==> config.mk <==
export PLATFORM = ihp-sg13g2
export DESIGN_NAME = adder_32bit
export DESIGN_NICKNAME = d
export VERILOG_FILES = /design/src/rtl/adder_32bit_pkg.sv /design/src/rtl/adder_32bit_cla_4bit.sv /design/src/rtl/adder_32bit.sv
export SDC_FILE = /design/constraint.sdc
export NUM_CORES = 1
export LEC_CHECK = 0
export ABC_AREA = 1
export BUFFER_PORTS_ARGS = -buffer_cell sg13g2_buf_1
export CAP_MARGIN = 5
export CORE_MARGIN = 20
export CORE_UTILIZATION = 50
export DETAILED_ROUTE_END_ITERATION = 10
export PLACE_DENSITY = 0.82
export SLEW_MARGIN = 10
export SYNTH_ARGS = -nofsm -noshare
export SYNTH_HDL_FRONTEND = slang
export SYNTH_SLANG_ARGS = --single-unit
==> constraint.sdc <==
create_clock -name clk -period 3.8 [get_ports clk]
set_input_delay 0.76 -clock clk [delete_from_list [all_inputs] [get_ports clk]]
set_output_delay 0.76 -clock clk [all_outputs]
set_load 0.02 [all_outputs]
==> src/rtl/adder_32bit_pkg.sv <==
// -----------------------------------------------------------------------------
// adder_32bit_pkg
// Shared constants and types for the ALU add/subtract datapath.
//   ADDER_WIDTH : operand/result width of the adder (32)
//   CLA_GROUP   : bit width of one first-level carry-lookahead group (4)
//   word_t      : ADDER_WIDTH-bit operand/result word
// -----------------------------------------------------------------------------
`timescale 1ns/1ps
package adder_32bit_pkg;

  localparam int ADDER_WIDTH = 32;
  localparam int CLA_GROUP   = 4;

  typedef logic [ADDER_WIDTH-1:0] word_t;

endpackage : adder_32bit_pkg

==> src/rtl/adder_32bit_cla_4bit.sv <==
// -----------------------------------------------------------------------------
// cla_4bit
// First-level 4-bit carry-lookahead group. Computes the group sum from the
// carry supplied by the second-level unit, and exports the group propagate
// and generate terms that the second level uses to derive that carry.
//   a, b : 4-bit operand slices
//   cin  : carry into bit 0 of this group
//   s    : 4-bit sum slice
//   p    : group propagate (all four bits propagate)
//   g    : group generate (group produces a carry regardless of cin)
// -----------------------------------------------------------------------------
`timescale 1ns/1ps
module cla_4bit
  import adder_32bit_pkg::*;
(
  input  logic [CLA_GROUP-1:0] a,
  input  logic [CLA_GROUP-1:0] b,
  input  logic                 cin,
  output logic [CLA_GROUP-1:0] s,
  output logic                 p,
  output logic                 g
);

  logic [CLA_GROUP-1:0] bit_p;
  logic [CLA_GROUP-1:0] bit_g;
  logic [CLA_GROUP-1:0] c;    // c[i] = carry into bit i of the group

  assign bit_p = a ^ b;
  assign bit_g = a & b;

  // Every internal carry is written as a flat sum of products so no carry
  // depends on the previous one; this is the lookahead, not a ripple.
  assign c[0] = cin;
  assign c[1] = bit_g[0]
              | (bit_p[0] & cin);
  assign c[2] = bit_g[1]
              | (bit_p[1] & bit_g[0])
              | (bit_p[1] & bit_p[0] & cin);
  assign c[3] = bit_g[2]
              | (bit_p[2] & bit_g[1])
              | (bit_p[2] & bit_p[1] & bit_g[0])
              | (bit_p[2] & bit_p[1] & bit_p[0] & cin);

  assign s = bit_p ^ c;

  assign p = &bit_p;
  assign g = bit_g[3]
           | (bit_p[3] & bit_g[2])
           | (bit_p[3] & bit_p[2] & bit_g[1])
           | (bit_p[3] & bit_p[2] & bit_p[1] & bit_g[0]);

endmodule : cla_4bit

==> src/rtl/adder_32bit.sv <==
// -----------------------------------------------------------------------------
// adder_32bit
// Registered two's-complement adder used as the ALU add/subtract datapath.
// Subtraction is done upstream by presenting ~y with c_in = 1.
// Two-level carry lookahead: WIDTH/4 cla_4bit groups plus a second-level
// unit that derives each group's carry-in from the group P/G terms.
// One pipeline stage: inputs before rising edge N give outputs after edge N.
//   clk   : system clock, rising-edge
//   rst_n : asynchronous active-low reset, clears all outputs
//   c_in  : carry into bit 0
//   x, y  : operands
//   sum   : registered (x + y + c_in) mod 2^WIDTH
//   c_out : registered carry out of the MSB (unsigned overflow)
//   v     : registered signed overflow
// WIDTH must be a multiple of CLA_GROUP.
// -----------------------------------------------------------------------------
`timescale 1ns/1ps
module adder_32bit
  import adder_32bit_pkg::*;
#(
  parameter int WIDTH = ADDER_WIDTH
) (
  input  logic             clk,
  input  logic             rst_n,
  input  logic             c_in,
  input  logic [WIDTH-1:0] x,
  input  logic [WIDTH-1:0] y,
  output logic [WIDTH-1:0] sum,
  output logic             c_out,
  output logic             v
);

  localparam int NUM_GRP = WIDTH / CLA_GROUP;

  logic [NUM_GRP-1:0] grp_p;
  logic [NUM_GRP-1:0] grp_g;
  logic [NUM_GRP:0]   grp_c;    // grp_c[k] = carry into group k; [NUM_GRP] = c_out

  logic [WIDTH-1:0]   sum_d;
  logic               c_out_d;
  logic               v_d;

  logic [WIDTH-1:0]   sum_q;
  logic               c_out_q;
  logic               v_q;

  // ---------------------------------------------------------------------------
  // First level: 4-bit lookahead groups
  // ---------------------------------------------------------------------------
  for (genvar gi = 0; gi < NUM_GRP; gi++) begin : g_cla
    cla_4bit u_cla (
      .a   (x[gi*CLA_GROUP +: CLA_GROUP]),
      .b   (y[gi*CLA_GROUP +: CLA_GROUP]),
      .cin (grp_c[gi]),
      .s   (sum_d[gi*CLA_GROUP +: CLA_GROUP]),
      .p   (grp_p[gi]),
      .g   (grp_g[gi])
    );
  end : g_cla

  // ---------------------------------------------------------------------------
  // Second level: group carries as flat products of group P/G and c_in.
  // For carry into group k+1 the loop walks groups k down to 0, OR-ing in
  // each generate gated by the propagates above it, and finally c_in gated
  // by all propagates. The loop unrolls into sum-of-products, not a ripple.
  // ---------------------------------------------------------------------------
  always_comb begin
    // NOTE: every signal written in always_comb gets a default first so no
    // path leaves it unassigned, which would infer a latch.
    grp_c    = '0;
    grp_c[0] = c_in;
    for (int k = 0; k < NUM_GRP; k++) begin
      logic acc;
      logic run;
      acc = 1'b0;
      run = 1'b1;
      for (int j = k; j >= 0; j--) begin
        acc = acc | (run & grp_g[j]);
        run = run & grp_p[j];
      end
      grp_c[k+1] = acc | (run & c_in);
    end
  end

  assign c_out_d = grp_c[NUM_GRP];

  // Signed overflow: operands agree in sign and the result does not. This is
  // identical to carry-into-MSB XOR carry-out-of-MSB, and it naturally
  // covers the c_in contribution since sum_d already includes it.
  assign v_d = (x[WIDTH-1] ~^ y[WIDTH-1]) & (sum_d[WIDTH-1] ^ x[WIDTH-1]);

  // ---------------------------------------------------------------------------
  // Output register stage
  // ---------------------------------------------------------------------------
  // NOTE: sequential state uses non-blocking assignments so every register
  // samples the pre-edge value, independent of statement order.
  always_ff @(posedge clk or negedge rst_n) begin
    if (!rst_n) begin
      // NOTE: all three outputs share one async reset so nothing leaves
      // reset as X and an in-flight result is discarded immediately.
      sum_q   <= '0;
      c_out_q <= 1'b0;
      v_q     <= 1'b0;
    end else begin
      sum_q   <= sum_d;
      c_out_q <= c_out_d;
      v_q     <= v_d;
    end
  end

  assign sum   = sum_q;
  assign c_out = c_out_q;
  assign v     = v_q;

endmodule : adder_32bit

# Word level (Yosys, flattened, before mapping)
# Cells that the tools add are included.
[classes] bitwise=311 reduce_logical=8
[op_table] op="$and 1x1->1" count=177
[op_table] op="$or 1x1->1" count=108
[op_table] op="$xor 4x4->4" count=16
[op_table] op="$and 4x4->4" count=8
[op_table] op="$reduce_and 4->1" count=8
[op_table] op="$xnor 1x1->1" count=1
[op_table] op="$xor 1x1->1" count=1
[totals] reg_bits=34 in_bits=67 out_inout_bits=34 wordCells=322

# Longest topological paths before layout
# Gate-level depths: netlist of the first run.
[depth] word_depth=18 depth_mapped=40 mapped_depth_nobuf=40

# Cells and area by module
# A second synthesis of the first run with hierarchy kept.
[hier_totals] cells_unflattened=358 hier_area_um2=4487.0
[by_module_without_submodules] module="cla_4bit" instances=8 cells_per_inst=36 area_each_um2=312.1 seq_area_each_um2=0.0
[by_module_without_submodules] module="adder_32bit" instances=1 cells_per_inst=70 area_each_um2=1990.4 seq_area_each_um2=1665.6

# Least setup slack after synthesis of the first run
# Ideal clock, no wire load.
[synth_timing] path_type="input to register" start="input port c_in" end="register v_q, in the netlist v" setup_time_ns=0.118 t_arrival_ns=3.042 required_time_ns=3.682 slack_ns=0.640 cell_stages=40 n_path_buf=0 path_cell_list="inv_2 o21ai_1 nand2_1 nand2_2 nand2_2 nand3_1 nand3_1 nand2_2 nand2_2 nand2_2 nand2_2 nand3_1 nand3_1 nand2_2 nand2_2 nand2_2 nand2_2 nand3_1 [4 not listed] nand3_1 nand2_2 nand4_1 nand2_2 nand2_2 nand2_2 nand2_2 nand2_2 nand3_1 nand2_2 nand2_2 nand2_2 nand2_2 nand2_2 nand2_2 nand2_2 nand2_1 nand2_1"
[synth_lines] element="from (decl)" line_no="adder_32bit.sv:25" text="input logic c_in,"
[synth_lines] element="to (signal assigned)" line_no="adder_32bit.sv:107" text="v_q <= v_d;"
[synth_lines] element="to (decl)" line_no="adder_32bit.sv:45" text="logic v_q;"

==> summary.txt, run 1 <==
Outcome
  • Status: completed

Timing
  • Pins over their fanout limit: 0
  • RSZ-0062 raised after global routing: false
  • Maximum clock frequency: roughly 300 MHz
  • Slew Limit Fails: 0
  • Post-layout min period: 3350 ps
  • TNS Setup: 0 ps
  • Max-slew headroom: 0.913
  • Worst-Margin Slew: between 200 and 250 ps
  • Final WS setup: roughly 450 ps
  • Hold Fails Final Rpt: 0
  • Final period utilization: 0.881
  • Count of final setup violators: 0

Die
  • # rows: 22
  • Starting Density: 0.527
  • Die height: approximately 130 microns
  • Tap Count: 0
  • Placeable Area: 7260 sq um
  • Top-level port count: 101
  • Die area: approximately 16,000 sq um
  • Die Wd: around 130 microns

Worst setup path
  • Worst Setup End Kind: register
  • Worst EP arrival: between 3000 and 4000 ps
  • CP max stage cell: nand4_1
  • WP data required: 3910 ps
  • Most common cell on crit path: nand2_2
  • Crit start category: input pin
  • Crit Path Max Fanout: 5
  • Bufs and invs on worst path: 1
  • CP top delay family: simple AND/OR/NAND/NOR gates
  • Worst setup path class: in2reg
  • Peak per-stage delay on the critical path: 160 ps

Clock network
  • H-tree levels: 3
  • Setup bufs post-CTS: 0
  • Clock root cell: buf_4
  • Post_cts resized: 0
  • Clock-pin slew on the worst setup and hold paths: around 40 ps
  • Clock Sink Count: 34
  • CTS tree: done
  • Post-CTS Hold Buffers: 0
  • Num CTS Buffers: 9
  • CTS max path bufs: 2

Worst hold path
  • Min-delay src: c_in
  • Hold crit path type: in2reg
  • Hold EP: sum[0]
  • Worst Hold Path Cells: 3

Detailed routing
  • Drt wl/cell: ~20 microns
  • Starting DRC count in detailed routing: 53
  • Routed vias/inst: slightly below 5
  • Final ANT Viol Nets: 0
  • Vias: 1,906
  • Total Wirelength: 7.77 mm
  • Drt first pass iters: 4
  • DRC: 0

Pwr
  • Power Internal: around 0.00073 W
  • Leakage power: around 180 nW
  • VDD IR max: 0.00293 V
  • Switching Share: 0.239
  • Reg power frac: 0.590
  • Combinational fraction of design power: 0.222
  • P per Cell Area: slightly above 200 nW/um^2
  • Clock share of power: 0.187
  • P_sw: 0.000230 W

Logic synthesis
  • Synth Cell Area: approximately 3800 sq um
  • Synthesized net count: around 330
  • Synth top area cells: dfrbpq_1 43%, nand2_1 11%, xor2_1 11%
  • Synthesis-stage register bit count: 34
  • Cell taking the most area after synthesis: dfrbpq_1
  • Top cell type's share of synthesized area: 0.435
  • Synth unique cells: 20
  • Syn Area/Cell: 14.5 sq um
  • Gate Count Post-Synth: roughly 270
  • Register area share after synthesis: 0.435
  • Synth warn: 1

Global routing
  • Largest net degree at the start of global routing: 9
  • First-pass GRT wire length: approximately 12 mm
  • Initial antenna violation count: 0
  • Vias in the first global route: between 1,500 and 2,000
  • Gr ovfl total: 0
  • GRT Total Usage: 0.0688

Place
  • Final HPWL DP: ~6.7 mm
  • GPL Wtd Cong: ~0.52
  • IO Port Bufs: 100
  • Pre-CTS setup slack: around 260 ps

Finish
  • Nets: 447
  • Layout Area Growth over Synthesis: 24.0%
  • N_diodes: 0
  • Share of layout cells above drive strength 1: 0.0938

Run
  • Max-cap viol count: 0
per-layer routing:
metal | vias up | part of all wire | GRT usage | wire, microns
Metal3 | 18 | 0.38 | 0.0897 | 2980
Metal4 | 0 | 0.0084 | 0 | 65
Metal2 | 794 | 0.61 | 0.199 | 4720
Metal1 | 1094 | - | - | -
Metal5 | - | 0 | 0 | 0
cells in the final DEF (no fill, tap or decap), drive strengths merged:
cell / n
nor2b: 6
nand2: 83
nand2b: 5
or2: 6
dfrbpq: 34
a22oi: 1
xnor2: 15
nand4: 3
a21oi: 13
nand3: 15
buf: 113
o21ai: 6
inv: 30
a221oi: 1
nor4: 1
a21o: 1
xor2: 28
nor2: 23
cell type report:
type / count / area, sq um
clock inverters: 6 / 32.7
repair buffers: 104 / 755
flip-flops and latches: 34 / 1670
clock buffers: 9 / 131
inverters: 24 / 132
fillers: 404 / 2520
multi-input cells: 207 / 2030
per-stage QoR:
| stage | utilization | area (sq um) | hold WS (ps) | total power [W] | instances |
|---|---|---|---|---|---|
| 6_report | 0.654 | 4750 | 732 | 0.000960 | 384 |
| 5_1_grt | 0.654 | 4750 | 718 | 0.00101 | 384 |
| 4_1_cts | 0.654 | 4750 | 724 | 0.000971 | 384 |
| 3_5_place_dp | 0.631 | 4580 | 955 | 0.000788 | 369 |
| 3_3_place_gp | 0.631 | 4580 | 950 | 0.000782 | 369 |
| 2_1_floorplan | - | 3830 | 857 | 0.000707 | 265 |
logic make-up (layout without fill, tap and decap cells):
| group | after synthesis | in the layout | synth area share |
|---|---|---|---|
| and+or+nand+nor | 142 | 142 | 0.313 |
| xor gates and xnor gates | 43 | 43 | 0.163 |
| DFF | 34 | 34 | 0.435 |
| buffers and inverters | 24 | 143 | 0.0346 |
| AOI/OAI and AO/OA | 22 | 22 | 0.0549 |
cells in the mapped netlist:
cell type / number
nor2b_1: 6
xnor2_1: 15
nand2b_1: 5
nor2_2: 1
a21o_1: 1
nand2_1: 58
nand4_1: 3
nand3_1: 15
or2_1: 6
xor2_1: 28
nand2_2: 25
o21ai_1: 6
a22oi_1: 1
inv_1: 23
a21oi_1: 13
dfrbpq_1: 34
nor4_1: 1
inv_2: 1
nor2_1: 22
a221oi_1: 1
flip-flops by register name, summed over array words and instances, names as in the netlist:
register and count:
c_out 1, sum 32, v 1
power by group through the flow:
stage	combinational (W)	clock [W]	sequential [W]
2_1_floorplan	0.0000934	0	0.000613
3_5_place_dp	0.000216	0	0.000572
5_1_grt	0.000237	0.000200	0.000570
6_report	0.000213	0.000180	0.000567
3_3_place_gp	0.000212	0	0.000571
4_1_cts	0.000217	0.000187	0.000567
how the worst max path moves through the flow:
| stage | to | from | depth (start not counted) |
|---|---|---|---|
| 2_1_floorplan | v | c_in | 40 |
| 3_3_place_gp | sum[31] | x[0] | 41 |
| 3_5_place_dp | sum[31] | x[0] | 41 |
| 4_1_cts | sum[31] | x[0] | 41 |
| 5_1_grt | sum[31] | x[0] | 41 |
| 6_report | sum[31] | x[0] | 41 |
Power figures use the tool's default switching activity.
==> run 2, diff against run 1 <==
CORE_MARGIN = unset   (was 20)
==> run 2 against run 1 <==
Final area unchanged. Flip-flop and latch count unchanged. Worst hold slack improved by 22 ps. Die area decreased by 7.7%. Sequential power about the same. Setup slack got worse by 22 ps. Largest power group unchanged. Non-clock buffer count unchanged. Via count decreased by 3.7%. Clock power decreased by 2%. First-iteration DRC count increased by 100%. Count of clock-buffer cells in the layout unchanged. Critical path depth unchanged.
==> summary.txt, run 2 (synthesis results as in run 1) <==
Outcome
  • Status: completed

Die
  • Die Wd: about 120 microns
  • Tap Count: 0
  • # rows: 22
  • Die height: 123 microns
  • Die area: approximately 15,000 sq um
  • Starting Density: 0.530
  • Placeable Area: between 7000 and 8000 sq um
  • Top-level port count: 101

Timing
  • Hold Fails Final Rpt: 0
  • Worst-Margin Slew: approximately 230 ps
  • Pins over their fanout limit: 0
  • Slew Limit Fails: 0
  • TNS Setup: 0 ps
  • RSZ-0062 raised after global routing: false
  • Count of final setup violators: 0
  • Post-layout min period: around 3400 ps
  • Max-slew headroom: 0.908
  • Maximum clock frequency: between 200 and 300 MHz
  • Hold Worst Slack: ~750 ps
  • Final period utilization: 0.887

Finish
  • Share of layout cells above drive strength 1: 0.0938
  • Multi-input logic area: between 2000 and 2500 sq um
  • Register area: 1670 sq um
  • Max FFs per register: 32
  • # fillers: 380
  • N_diodes: 0
  • Nets: approximately 450
  • Commonest non-fill, non-tap cell in the layout: buf_1
  • Layout Area Growth over Synthesis: 24.0%
  • Most frequent cells in the layout: 104 x buf_1, 58 x nand2_1, 34 x dfrbpq_1
  • Fin area: approximately 4700 sq um

Pwr
  • P per Cell Area: around 200 nW/um^2
  • Leakage power: roughly 180 nW
  • VDD IR max: around 0.0022 V

Detailed routing
  • Metal2 Wirelength: 4.48 mm
  • Drt wl/cell: 19.1 microns
  • Vias: about 1,800
  • Starting DRC count in detailed routing: between 100 and 150
  • DRC: 0
  • Routed wl Metal4: about 64 microns
  • Final ANT Viol Nets: 0
  • Metal3 routed WL: around 2.8 mm
  • Drt first pass iters: 4
  • Routed vias/inst: around 4.8
  • Total Wirelength: around 7.3 mm

Worst setup path
  • Peak per-stage delay on the critical path: 160 ps
  • Crit Path Max Fanout: 5
  • Crit start category: input pin
  • CP top delay family: simple AND/OR/NAND/NOR gates
  • Worst Setup End Kind: register
  • Worst EP arrival: roughly 3500 ps
  • Most common cell on crit path: nand2_2
  • CP max stage cell: nand4_1
  • WP data required: around 3900 ps
  • Bufs and invs on worst path: 1
  • Worst setup path class: in2reg

Clock network
  • Post-CTS Hold Buffers: 0
  • H-tree levels: 3
  • Setup bufs post-CTS: 0
  • Post_cts resized: 0
  • Clock root cell: buf_4
  • Num CTS Buffers: 9
  • Clock-pin slew on the worst setup and hold paths: ~40 ps
  • Clock Sink Count: 34
  • CTS max path bufs: 2
  • CTS tree: done

Run
  • Max-cap viol count: 0

Global routing
  • Initial antenna violation count: 0
  • Largest net degree at the start of global routing: 9
  • GRT Total Usage: 0.0685
  • First-pass GRT wire length: around 12 mm
  • Gr ovfl total: 0
  • Vias in the first global route: about 1,900

Worst hold path
  • Hold crit path type: in2reg

Place
  • Placed cell area: 4580 sq um
  • IO Port Bufs: 100
  • GPL Wtd Cong: about 0.54
  • Final HPWL DP: ~6.5 mm
-- run 2: cell counts in the layout (fill, tap and decap cells not counted) --
Identical to the previous run, type by type.
-- run 2: report_power, final --
part           total (W)  internal (W)  switching [W]
Combinational   0.000212     0.0000801       0.000132
Sequential      0.000568      0.000559     0.00000846
Clock           0.000176     0.0000914      0.0000844
Total           0.000956      0.000731       0.000225
-- run 2: area by class of cell --
class,instances,area share
Clock inverter,6,0.00688
Sequential cell,34,0.351
Inverter,24,0.0279
Clock buffer,9,0.0275
Timing Repair Buffer,104,0.159
Multi-Input combinational cell,207,0.428
-- run 2: through the flow --
stage / std cells / util / power, W / setup slack [ps]
3_5_place_dp: 369 / 0.635 / 0.000788 / 219
4_1_cts: 384 / 0.657 / 0.000967 / 426
6_report: 384 / 0.657 / 0.000956 / 429
2_1_floorplan: 265 / - / 0.000707 / 640
3_3_place_gp: 369 / 0.635 / 0.000782 / 380
5_1_grt: 384 / 0.657 / 0.00101 / 105
-- run 2: path summary, 6_finish.rpt --
check	startpoint	to	slack, ps	cells after the start
hold / removal	c_in	sum[0]	750	3
setup / recovery	x[0]	sum[31]	430	41
min in group asynchronous	rst_n	sum[16]	860	1
max in group asynchronous	rst_n	sum[4]	2460	3
-- run 2: per-layer routing --
metal / vias to the layer above / global-route usage / part of all wire
Metal5: - / 0 / 0
Metal3: 17 / 0.0950 / 0.38
Metal4: 0 / 0 / 0.0087
Metal2: 726 / 0.192 / 0.61
Metal1: 1093 / - / -
-- run 2: tightest hold or removal path, stage by stage --
cell and delay [ps]:
buf_1 60, inv_2 40, xnor2_1 70
